===== config.mk =====
export PLATFORM = ihp-sg13g2
export DESIGN_NAME = dmem_arbiter
export DESIGN_NICKNAME = d
export VERILOG_FILES = /design/src/rtl/dmem_arbiter.sv
export SDC_FILE = /design/constraint.sdc
export NUM_CORES = 1
export LEC_CHECK = 0
export ABC_AREA = 1
export BUFFER_PORTS_ARGS = -buffer_cell sg13g2_buf_2
export CAP_MARGIN = 10
export CORE_MARGIN = 30
export CORE_UTILIZATION = 43
export DETAILED_ROUTE_END_ITERATION = 8
export PLACE_DENSITY_LB_ADDON = 0.12
export SLEW_MARGIN = 30
export SYNTH_ARGS = -nofsm -noshare
export SYNTH_HDL_FRONTEND = slang
export SYNTH_SLANG_ARGS = --single-unit
export TNS_END_PERCENT = 50

===== constraint.sdc =====
create_clock -name clock -period 1.2 [get_ports clock]
set_input_delay 0.3 -clock clock [delete_from_list [all_inputs] [get_ports clock]]
set_output_delay 0.3 -clock clock [all_outputs]
set_load 0.02 [all_outputs]

===== src/rtl/dmem_arbiter.sv =====
// Two-port round-robin arbiter sharing the data memory between the CPU LSU (A)
// and the debug loader (B), with a burst limit that bounds starvation.
module dmem_arbiter #(
  parameter int XLEN      = 32,
  parameter int MAX_BURST = 4
) (
  input  logic            clock,
  input  logic            reset_n,
  input  logic            a_req,
  input  logic            a_we,
  input  logic [XLEN-1:0] a_addr,
  input  logic [XLEN-1:0] a_wdata,
  input  logic [2:0]      a_type,
  output logic            a_gnt,
  output logic [XLEN-1:0] a_rdata,
  output logic            a_rvalid,
  input  logic            b_req,
  input  logic            b_we,
  input  logic [XLEN-1:0] b_addr,
  input  logic [XLEN-1:0] b_wdata,
  input  logic [2:0]      b_type,
  output logic            b_gnt,
  output logic [XLEN-1:0] b_rdata,
  output logic            b_rvalid,
  output logic            mem_enable,
  output logic            mem_write_enable,
  output logic [XLEN-1:0] mem_address,
  output logic [XLEN-1:0] mem_data_in,
  output logic [2:0]      mem_type_select,
  input  logic [XLEN-1:0] mem_data_out
);

  localparam logic [1:0] IDLE  = 2'd0;
  localparam logic [1:0] OWN_A = 2'd1;
  localparam logic [1:0] OWN_B = 2'd2;

  localparam logic OWNER_A = 1'b0;
  localparam logic OWNER_B = 1'b1;

  // burst_cnt counts extra grants beyond the first in the current run
  localparam logic [3:0] BURST_LAST = 4'(MAX_BURST - 1);

  logic [1:0] state, state_next;
  logic [3:0] burst_cnt, burst_cnt_next, burst_sat;
  logic       last_owner;

  assign burst_sat = (burst_cnt == 4'hF) ? burst_cnt : burst_cnt + 4'd1;

  always_comb begin
    state_next     = IDLE;
    burst_cnt_next = 4'd0;
    case (state)
      IDLE: begin
        if (a_req && b_req)
          state_next = (last_owner == OWNER_B) ? OWN_A : OWN_B;
        else if (a_req)
          state_next = OWN_A;
        else if (b_req)
          state_next = OWN_B;
      end
      OWN_A: begin
        if (a_req && (!b_req || burst_cnt < BURST_LAST)) begin
          state_next     = OWN_A;
          burst_cnt_next = burst_sat;
        end else if (b_req) begin
          state_next = OWN_B;
        end else if (a_req) begin
          state_next     = OWN_A;
          burst_cnt_next = burst_sat;
        end
      end
      OWN_B: begin
        if (b_req && (!a_req || burst_cnt < BURST_LAST)) begin
          state_next     = OWN_B;
          burst_cnt_next = burst_sat;
        end else if (a_req) begin
          state_next = OWN_A;
        end else if (b_req) begin
          state_next     = OWN_B;
          burst_cnt_next = burst_sat;
        end
      end
      default: state_next = IDLE;
    endcase
  end

  // last_owner starts at B so that A wins the very first tie
  always_ff @(posedge clock or negedge reset_n) begin
    if (!reset_n) begin
      state      <= IDLE;
      burst_cnt  <= 4'd0;
      last_owner <= OWNER_B;
    end else begin
      state     <= state_next;
      burst_cnt <= burst_cnt_next;
      if (state == OWN_A)
        last_owner <= OWNER_A;
      else if (state == OWN_B)
        last_owner <= OWNER_B;
    end
  end

  assign a_gnt = (state == OWN_A) && a_req;
  assign b_gnt = (state == OWN_B) && b_req;

  always_comb begin
    mem_enable       = 1'b0;
    mem_write_enable = 1'b0;
    mem_address      = '0;
    mem_data_in      = '0;
    mem_type_select  = 3'd0;
    if (a_gnt) begin
      mem_enable       = 1'b1;
      mem_write_enable = a_we;
      mem_address      = a_addr;
      mem_data_in      = a_wdata;
      mem_type_select  = a_type;
    end else if (b_gnt) begin
      mem_enable       = 1'b1;
      mem_write_enable = b_we;
      mem_address      = b_addr;
      mem_data_in      = b_wdata;
      mem_type_select  = b_type;
    end
  end

  // Read data is captured at the edge ending the grant cycle
  always_ff @(posedge clock or negedge reset_n) begin
    if (!reset_n) begin
      a_rvalid <= 1'b0;
      b_rvalid <= 1'b0;
      a_rdata  <= '0;
      b_rdata  <= '0;
    end else begin
      a_rvalid <= a_gnt && !a_we;
      b_rvalid <= b_gnt && !b_we;
      if (a_gnt && !a_we)
        a_rdata <= mem_data_out;
      if (b_gnt && !b_we)
        b_rdata <= mem_data_out;
    end
  end

endmodule


== After elaboration in Yosys (flattened, before gate mapping) ==
Cells that the tools add are included.
Cells by class
  add/subtract/negate cells: 1
  order comparisons: 1
  equality and inequality tests: 3
  muxes and demuxes: 29
  reduce and logical (&&, ||, !) cells: 15
Operator list (number)
  32-bit two-way mux: 4
  4-bit two-way mux: 7
  2-bit two-way mux: 7
  4-bit one-hot mux with 2 select lines: 1
  1-bit logical AND: 7
  1-bit two-way mux: 7
  3-bit two-way mux: 2
  2-bit one-hot mux with 3 select lines: 1
  4-bit by 1-bit adder with 4-bit output, second input constant: 1
  4-bit == test, second input constant: 1
  1-bit logical NOT: 4
  4-bit by 2-bit < comparator with 1-bit output, second input constant: 1
  2-bit by 1-bit == test with 1-bit output, second input constant: 1
  2-bit == test, second input constant: 1
  2-bit logical NOT: 1
  1-bit logical OR: 2
  2-bit nonzero test: 1
Storage, ports and cells
  bits in registers: 73
  bits of input ports: 172
  output and inout port bits: 137
  word-level logic and storage cells: 56

== Longest topological paths before layout ==
Gate-level depths: netlist of run 1.
  depth in word-level cells: 6
  mapped depth: 10
  gate-level depth less buffers: 7

== Least setup slack after synthesis of run 1 ==
Ideal clock, no wire load.
  path type: register to output
  start point: register state[1]
  end point: output mem_address[11]
  arrival: 844 ps
  required time: 900 ps
  slack: 56 ps
  stages on the path, launching flop included: 8
  path buffers: 3
  cell sequence: dfrbpq_1 > inv_2 > nor2_2 > nand2_1 > buf_4 > buf_4 > buf_2 > o21ai_1
Between the ends
  word-level cells in the longest chain between the ends: 4
  elaborated cells on any way between the ends: 6
  classes of those cells: 2 x eq/ne; 2 x mux; 2 x reduce/logical
Ends and longest elaborated chain
  start, declared: line 43  | logic [1:0] state, state_next;
  start signal, assigned: line 94  | state <= state_next;
  2-bit == test: line 104  | assign b_gnt = (state == OWN_B) && b_req;
  1-bit logical AND: line 104
  32-bit two-way mux: line 118  | end else if (b_gnt) begin
  32-bit two-way mux (*): line 112  | if (a_gnt) begin
  end, declared: line 27  | output logic [XLEN-1:0] mem_address,
Every way passes the cells marked *; elsewhere a longest branch is shown, timed or not.

== Worst setup path after layout of run 1 ==
  start point: register state[1]
  end point: output mem_type_select[0]
Between the ends
  word-level cells in the longest chain between the ends: 4
  elaborated cells on any way between the ends: 6
  classes of those cells: 2 x eq/ne; 2 x mux; 2 x reduce/logical
Ends and longest elaborated chain
  2-bit == test: line 104
  1-bit logical AND: line 104
  3-bit two-way mux: line 118
  3-bit two-way mux (*): line 112
  end, declared: line 29  | output logic [2:0] mem_type_select,
Marks and branches as above.

==> results of run 1 <==
## metal layers
layer | track usage [%] | vias up | wire (um)
Metal5 | 0 | - | 2
Metal4 | 0.395 | 2 | 1480
Metal3 | 14.9 | 182 | 11100
Metal2 | 26.7 | 2263 | 15700
Metal1 | - | 2437 | -
## sequential cells by signal, indices dropped and copies added, names as in the netlist
register / count
a_rdata: 32
a_rvalid: 1
b_rdata: 32
b_rvalid: 1
burst_cnt: 4
last_owner: 1
state: 2
## placed cells by master (no fill, tap or decap), types with 7 or more instances in the layout
master    instances
buf_1            32
buf_16            9
buf_2           324
buf_4            18
buf_8            40
dfrbpq_1         71
inv_1           115
nand2_1          91
nand2_2          52
nand3_1           7
o21ai_1         134
## cells by family after synthesis
family	share of synthesized area [%]
buf+inv	13.3
simple gates	16.9
compound gates	18.4
flops	51.4
## tightest hold or removal path, cell delays in order
cell,delay [ns]
buf_2,0.06
inv_1,0.04
o21ai_1,0.06
## final timing paths
check                                     end  slack (ns)
hold reg to reg                    b_rdata[8]        0.29
setup reg to reg                  b_rdata[27]       -0.01
hold / removal                     b_rdata[8]        0.16
max in group asynchronous         b_rdata[27]        0.65
setup / recovery           mem_type_select[0]       -0.35
min in group asynchronous         b_rdata[17]        0.22
## through the flow
step,util (%),hold WS (ns),total power [mW],std cells,TNS [ns]
after floorplan,-,0.270,6.98,512,0
after global placement,65.4,0.276,8.97,868,-0.706
after detailed placement,65.4,0.279,9.09,868,-1.88
after CTS,71.9,0.143,11.1,920,-19.31
after global routing,73.8,0.125,11.8,913,-28.70
final,73.8,0.162,11.3,913,-22.56
## final cells by class
cell class              count  share of cell area, %
inverters                 112                   5.35
multi-input cells         298                   22.7
clock buffers              17                   3.36
repair buffers            406                   37.6
flip-flops and latches     73                   30.7
clock inverters             7                  0.326
## power breakdown
group          internal (mW)  total (mW)  switching (mW)
Sequential              4.78        5.14           0.360
Combinational           2.00        4.50            2.50
Clock                   1.02        1.65           0.634
## what timing repair did
item | 4_1_cts | 5_1_grt
endpoints found under the hold margin | 0 | 0
pin swaps | 6 | 8
setup buffers | 28 | 3
setup endpoints to repair | 71 | 109
gates resized for setup | 58 | 51
==> flow_metrics.py, run 1 <==
metrics = {
    "cts": {
        "cts_tree": "done",
        "clk_pin_slew_ns": 0.03,
        "cts.sinks": 73,
        "cts_hold_buf": 0,
        "cts_buffer_depth": 2,
        "htree_levels": 4,
        "cts_inserted_buffers": 17,
        "root_buffer": "buf_4",
        "clkLatencyLatePin_ns": 0.33,
    },
    "layout": {
        "regArea_sq_um": 3580,
        "fin_area_sq_um": 11700,
        "area_delta_synth_final_pct": 67.7,
        "multi_input_area_sq_um": 2650,
        "drive_gt1_share_pct": 49.6,
        "final_nets": 1080,
        "antenna_cells": 0,
        "n_fill_cell": 709,
    },
    "worst_setup_path": {
        "worstPathArrival_ns": 1.25,
        "reg2reg_depth": 11,
        "crit_cells": 9,
        "crit_family": "buffers and inverters",
        "startpoint": "state[1]",
        "cp_slowest_cell": "dfrbpq_2",
        "crit_buf_inv": 5,
        "critPathKind": "flop to output pin",
        "cp-end-kind": "output pin",
        "path_max_fanout": 5,
        "timing.rr.start": "state[1]",
        "cpMostUsedCell": "buf_8",
        "slowest_delay_ns": 0.19,
        "worstSetupStartpointType": "flop",
        "worstPathRequired_ns": 0.90,
        "crit_chain": "buf_8 > nor2_2 > nand2_2 > inv_4 > buf_8 > buf_8 > nand2_2 > o21ai_1 > buf_2",
    },
    "logic_synthesis": {
        "ys_ff_latch": 73,
        "yosysWarnings": 1,
        "synth_nets": 684,
        "synth_most_common_cell": "nand2_1",
        "ys_types": 18,
        "synth_area_leaders": "dfrbpq_1 51%, o21ai_1 17%, nand2_1 15%",
        "postSynthAreaPerCell_sq_um": 13.6,
        "synth_area_leader_cell": "dfrbpq_1",
        "synthTopCellsByCount": "141 x nand2_1, 134 x o21ai_1, 109 x inv_1",
        "netlist_area_sq_um": 6960,
        "ys.flop_type": "dfrbpq_1",
        "ys_seq_area_share_pct": 51.4,
        "synth_top_area_share_pct": 51.4,
        "synth_cells": 512,
    },
    "grt": {
        "grt_pass1_wl_um": 38700,
        "globalRouteOverflowTotal": 0,
        "grt_pass1_vias": 4770,
        "grtUsageTotal_pct": 10.1,
        "grt_max_degree": 17,
        "grt_antenna_before_repair": 0,
    },
    "job": {
        "drv_cap": 0,
    },
    "timing": {
        "postLayoutSetupSlackWorst_ns": -0.352,
        "setup_viol_count_final": 74,
        "finClkSkew_ns": 0.00621,
        "tightest_slew_ns": 0.199,
        "max_slew_margin_pct": 92.1,
        "rsz0062_at_grt": "yes",
        "fin_crit_sh_pct": 129,
        "finalMaxSlewViolations": 0,
        "hold_viol_final": 0,
        "fmax_ghz": 0.644,
        "drv_fanout": 1,
        "min_period_ns": 1.55,
    },
    "die": {
        "nWellTaps": 0,
        "num_rows": 33,
        "fp.dieH_um": 187,
        "fp.coreArea_sq_um": 15800,
        "initial_core_util_pct": 44.0,
        "io_pins": 309,
        "die_w_um": 187,
        "dieArea_sq_um": 35100,
    },
    "detailed_routing": {
        "viasPerCell": 5.35,
        "drc_errors": 0,
        "drt_iter0_drc": 314,
        "routedWlPerCell_um": 30.9,
        "ant_nets": 0,
        "wl_um": 28200,
        "drtPass1Iterations": 4,
        "vias": 4884,
    },
    "placement": {
        "place_congestion": 0.616,
        "hpwl_um": 23700,
        "io_buffers": 308,
        "placed_area_sq_um": 10300,
        "dp_slack_ns": -0.0594,
    },
    "hold_path": {
        "hold_class": "input port to flop",
        "min_from": "mem_data_out[8]",
        "hold_depth": 3,
    },
    "power_and_ir_drop": {
        "peakVddDrop_mv": 14.3,
        "p_leak_nw": 374,
        "power_density_nw_per_um2": 967,
    },
    "outcome": {
        "status": "finished with violations",
        "violations": "fanout limit, setup timing",
    },
}
Note: power is estimated with default switching activity, not from simulation.
==> inputs of run 2 (changes only) <==
- CORE_UTILIZATION: 43 -> 47
- PLACE_DENSITY: unset -> 0.89
- PLACE_DENSITY_LB_ADDON: 0.12 -> unset
- clock period: 1.2 -> 1.9 ns (I/O delays scaled with it)
==> run 2 against run 1 <==
  * The flow finishes with violations (fanout limit)
  * Die area is 5.8% lower
  * Sequential power fell by 37%
  * Final cell count shrank 3.8%
  * Critical path type unchanged
  * Cell area shrank 10%
  * Worst setup slack improved by 0.42 ns
  * Power shrank 41%
==> flow_metrics.py, run 2 (synthesized netlist as in run 1, its figures left out) <==
metrics = {
    "outcome": {
        "status": "finished with violations",
        "violations": "fanout limit",
    },
    "die": {
        "nWellTaps": 0,
        "die_w_um": 182,
        "io_pins": 309,
        "dieArea_sq_um": 33000,
        "fp.coreArea_sq_um": 14700,
        "initial_core_util_pct": 47.4,
        "fp.dieH_um": 182,
        "num_rows": 32,
    },
    "grt": {
        "grt_pass1_wl_um": 38600,
        "grt_max_degree": 17,
        "grt_antenna_before_repair": 0,
        "grt_pass1_vias": 4566,
        "grtUsageTotal_pct": 10.9,
        "globalRouteOverflowTotal": 0,
    },
    "worst_setup_path": {
        "path_max_fanout": 8,
        "worstPathRequired_ns": 1.42,
        "worstPathArrival_ns": 1.35,
        "critPathKind": "flop to output pin",
        "reg2reg_depth": 10,
        "worstSetupStartpointType": "flop",
        "cp-end-kind": "output pin",
    },
    "timing": {
        "fmax_ghz": 0.547,
        "timing.setup.tns_ns": 0,
        "rsz0062_at_grt": "yes",
        "finClkSkew_ns": 0.00498,
        "max_slew_margin_pct": 90.9,
        "min_period_ns": 1.83,
        "drv_fanout": 1,
        "setup_viol_count_final": 0,
        "fin_crit_sh_pct": 96.1,
        "tightest_slew_ns": 0.228,
        "finalMaxSlewViolations": 0,
        "hold_viol_final": 0,
    },
    "layout": {
        "layout_common_cells": "319 x buf_2, 140 x nand2_1, 134 x o21ai_1",
        "final_common_cell": "buf_2",
        "final_nets": 1045,
        "largestRegisters": "a_rdata: 32 flops, b_rdata: 32 flops, burst_cnt: 4 flops",
        "drive_gt1_share_pct": 40.7,
        "antenna_cells": 0,
        "layout.cells.non_filler": 878,
        "fin_area_sq_um": 10500,
        "area_delta_synth_final_pct": 50.2,
    },
    "job": {
        "drv_cap": 0,
    },
    "placement": {
        "hpwl_um": 24800,
        "dp.cells": 854,
        "io_buffers": 308,
        "place_congestion": 0.702,
        "placed_area_sq_um": 9990,
    },
    "detailed_routing": {
        "drc_errors": 0,
        "drt_iter0_drc": 356,
        "drtPass1Iterations": 4,
        "vias": 4796,
        "viasPerCell": 5.46,
        "wl_um": 28000,
        "routedWlPerCell_um": 31.9,
        "ant_nets": 0,
    },
    "hold_path": {
        "hold_class": "flop to flop",
        "hold_depth": 2,
    },
    "cts": {
        "cts_tree": "done",
        "cts_buffer_depth": 2,
        "cts_inserted_buffers": 17,
        "root_buffer": "buf_4",
        "postCtsSetupBuffers": 0,
        "clk_pin_slew_ns": 0.03,
        "cts.sinks": 73,
        "clkLatencyLatePin_ns": 0.33,
        "htree_levels": 4,
    },
    "power_and_ir_drop": {
        "p_leak_nw": 346,
        "peakVddDrop_mv": 7.62,
        "power_density_nw_per_um2": 640,
    },
}
## run 2: changes by cell type in the layout (fill, tap and decap cells not counted), sizes merged
cell and change:
buf -35
## run 2: path summary, 6_finish.rpt
| kind | startpoint | end | slack [ns] |
|---|---|---|---|
| max | state[0] | mem_type_select[1] | 0.07 |
| min | a_rdata[25] | a_rdata[25] | 0.29 |
| max reg2reg | state[1] | b_rdata[6] | 0.59 |
| min reg2reg | a_rdata[25] | a_rdata[25] | 0.29 |
| max in group asynchronous | reset_n | b_rdata[30] | 1.00 |
| min in group asynchronous | reset_n | b_rdata[8] | 0.39 |
## run 2: metal layers
| metal | GRT usage (%) | wire length, um |
|---|---|---|
| Metal2 | 28.1 | 14500 |
| Metal4 | 0.704 | 1700 |
| Metal5 | 0 | 0 |
| Metal3 | 16.2 | 11800 |
## run 2: per-stage QoR
step / hold slack, ns / util, % / setup slack [ns] / total power, mW
finish: 0.288 / 71.2 / 0.0733 / 6.69
global route: 0.298 / 71.2 / -0.0237 / 7.01
floorplan: 0.270 / - / 0.407 / 4.41
CTS: 0.291 / 70.9 / 0.0140 / 6.72
detailed placement: 0.281 / 68.0 / 0.0844 / 5.65
global placement: 0.276 / 68.0 / 0.153 / 5.53
## run 2: cell type report
type                            count  area [sq um]
Sequential cell                    73          3580
Multi-Input combinational cell    298          2460
Fill cell                         718          4230
Clock inverter                      7          38.1
Timing Repair Buffer              371          3370
Inverter                          112           619
Clock buffer                       17           392
## run 2: where the power goes
group	switching [mW]	total (mW)	internal (mW)
sequential	0.241	3.26	3.01
clock	0.413	1.06	0.645
combinational	1.48	2.37	0.898
total	2.13	6.69	4.56
## run 2: worst max-delay path, cell delays in order, from the launching register on
cell,delay (ns)
dfrbpq_1,0.21
inv_1,0.07
nor2_2,0.09
nand2_2,0.07
inv_2,0.08
buf_4,0.13
buf_2,0.11
nand2_1,0.07
o21ai_1,0.05
buf_2,0.14
## run 2: what timing repair did
item | 4_1_cts | 5_1_grt
resized for setup | 3 | 11
gates cloned | 0 | 0
setup endpoints to repair | 9 | 53
hold buffers | 0 | 0
==> inputs of run 3 (changes only) <==
- ABC_CLOCK_PERIOD_IN_PS: unset -> 1900
- RECOVER_POWER: unset -> 50
==> run 3 against run 2 <==
  * The flow still finishes with violations (fanout limit)
  * Count of clock-buffer cells in the layout did not move
  * Largest power group unchanged
  * Sequential share of layout area rose by 0.34 points
  * Critical path type unchanged
  * Register-to-register slack got worse by 0.12 ns
  * Utilization fell by 0.70 points
  * Global-route usage did not move
  * Die area did not move
  * Critical endpoint is now mem_data_in[25]
  * Combinational power fell by 4%
  * First-iteration DRC count fell by 5.6%
==> flow_metrics.py, run 3 (synthesized netlist as in run 1, its figures left out) <==
metrics = {
    "cts": {
        "htree_levels": 4,
        "cts_tree": "done",
        "cts.sinks": 73,
        "cts_inserted_buffers": 17,
        "cts_hold_buf": 0,
        "root_buffer": "buf_4",
        "postCtsSetupBuffers": 0,
        "clkLatencyLatePin_ns": 0.33,
        "clk_pin_slew_ns": 0.03,
        "cts_buffer_depth": 2,
    },
    "timing": {
        "rsz0062_at_grt": "yes",
        "tightest_slew_ns": 0.288,
        "fin_crit_sh_pct": 96.9,
        "postLayoutSetupSlackWorst_ns": 0.0595,
        "setup_viol_count_final": 0,
        "drv_fanout": 1,
        "finClkSkew_ns": 0.00539,
        "finalMaxSlewViolations": 0,
        "min_period_ns": 1.84,
        "timing.setup.tns_ns": 0,
        "max_slew_margin_pct": 88.5,
        "holdWs_ns": 0.288,
        "fmax_ghz": 0.543,
        "hold_viol_final": 0,
    },
    "outcome": {
        "violations": "fanout limit",
        "status": "finished with violations",
    },
    "detailed_routing": {
        "ant_nets": 0,
        "viasPerCell": 5.49,
        "drc_errors": 0,
        "drt_iter0_drc": 336,
        "wl_um": 28000,
        "drtPass1Iterations": 4,
        "routedWlPerCell_um": 31.8,
        "vias": 4818,
    },
    "layout": {
        "final_common_cell": "buf_2",
        "utilization_pct": 70.5,
        "antenna_cells": 0,
        "largestRegisters": "a_rdata: 32 flops, b_rdata: 32 flops, burst_cnt: 4 flops",
        "area_delta_synth_final_pct": 48.7,
        "layout_common_cells": "269 x buf_2, 140 x nand2_1, 134 x o21ai_1",
        "final_nets": 1045,
        "drive_gt1_share_pct": 34.6,
    },
    "power_and_ir_drop": {
        "power_density_nw_per_um2": 636,
        "combPwrFrac_pct": 34.6,
        "p_sw_share_pct": 32.2,
        "p_seq_share_pct": 49.4,
        "internal_power_mw": 4.46,
        "p_clk_share_pct": 16.0,
        "p_leak_nw": 344,
        "peakVddDrop_mv": 5.56,
        "power_mw": 6.58,
        "switching_power_mw": 2.12,
    },
    "die": {
        "nWellTaps": 0,
        "initial_core_util_pct": 47.4,
        "die_w_um": 182,
        "dieArea_sq_um": 33000,
        "fp.dieH_um": 182,
        "io_pins": 309,
        "fp.coreArea_sq_um": 14700,
        "num_rows": 32,
    },
    "worst_setup_path": {
        "slowest_delay_ns": 0.21,
        "crit_buf_inv": 4,
        "r2r_end": "a_rdata[17]",
        "worstPathRequired_ns": 1.42,
        "cp-end-kind": "output pin",
        "r2r_slack_ns": 0.47,
        "timing.rr.start": "state[0]",
        "crit_chain": "inv_1 > nor2_2 > nand2_2 > buf_1 > buf_1 > o21ai_1 > buf_2",
        "reg2reg_depth": 9,
        "cp_slowest_cell": "dfrbpq_1",
        "cpMostUsedCell": "buf_1",
        "worstPathArrival_ns": 1.37,
        "crit_family": "buffers and inverters",
        "worstSetupStartpointType": "flop",
        "path_max_fanout": 6,
        "critPathKind": "flop to output pin",
    },
    "grt": {
        "grt_max_degree": 17,
        "globalRouteOverflowTotal": 0,
        "grtUsageTotal_pct": 10.9,
        "grt_antenna_before_repair": 0,
        "grt_pass1_wl_um": 38600,
        "grt_pass1_vias": 4566,
    },
    "hold_path": {
        "hold_depth": 2,
        "hold_end": "a_rdata[25]",
        "min_from": "a_rdata[25]",
        "hold_class": "flop to flop",
    },
    "job": {
        "drv_cap": 0,
    },
    "placement": {
        "io_buffers": 308,
        "place_congestion": 0.702,
        "dp_slack_ns": 0.0844,
        "hpwl_um": 24800,
    },
}
[run 3: repair_timing]
item,4_1_cts,5_1_grt
pin swaps,0,0
endpoints found under the setup margin,9,53
resized for setup,3,11
[run 3: worst max-delay path by stage]
stage / from / to / slack [ns] / cells past startpoint
after global routing: state[0] / mem_address[29] / -0.02 / 9
after CTS: state[0] / mem_data_in[18] / 0.01 / 9
after floorplan: b_req / mem_address[11] / 0.41 / 5
final: state[1] / mem_data_in[25] / 0.06 / 7
after global placement: a_req / mem_address[23] / 0.15 / 8
after detailed placement: a_req / mem_address[23] / 0.08 / 8
[run 3: worst reg2reg max path: stages, from the launching register on]
cell and delay [ns]:
dfrbpq_1 0.21, inv_1 0.07, nor2_2 0.09, nand2_2 0.07, inv_2 0.08, buf_1 0.13
nand2b_1 0.27, buf_8 0.17, buf_4 0.10, o21ai_1 0.11
[run 3: area by class of cell]
class / count / area [sq um]
fillers: 751 / 4340
flip-flops and latches: 73 / 3580
repair buffers: 371 / 3280
multi-input cells: 298 / 2460
inverters: 112 / 611
clock buffers: 17 / 392
clock inverters: 7 / 38.1
[run 3: metrics by stage]
| step | std cells | instance area (sq um) |
|---|---|---|
| floorplan | 512 | 6960 |
| global placement | 854 | 9990 |
| detailed placement | 854 | 9990 |
| CTS | 878 | 10400 |
| global route | 878 | 10400 |
| finish | 878 | 10400 |
[run 3: power by group through the flow]
stage / clock (mW) / combinational, mW / sequential, mW
floorplan: 0 / 0.824 / 3.58
global placement: 0 / 2.29 / 3.25
detailed placement: 0 / 2.37 / 3.27
CTS: 1.07 / 2.38 / 3.26
global route: 1.14 / 2.47 / 3.30
finish: 1.06 / 2.28 / 3.25
[run 3: routing by layer]
metal / routed length, um / global-route usage [%] / share of wire, % / up-vias
Metal5: 0 / 0 / 0 / -
Metal4: 1740 / 0.704 / 6.2 / 0
Metal3: 11800 / 16.2 / 42 / 201
Metal2: 14400 / 28.1 / 52 / 2251
Metal1: - / - / - / 2366
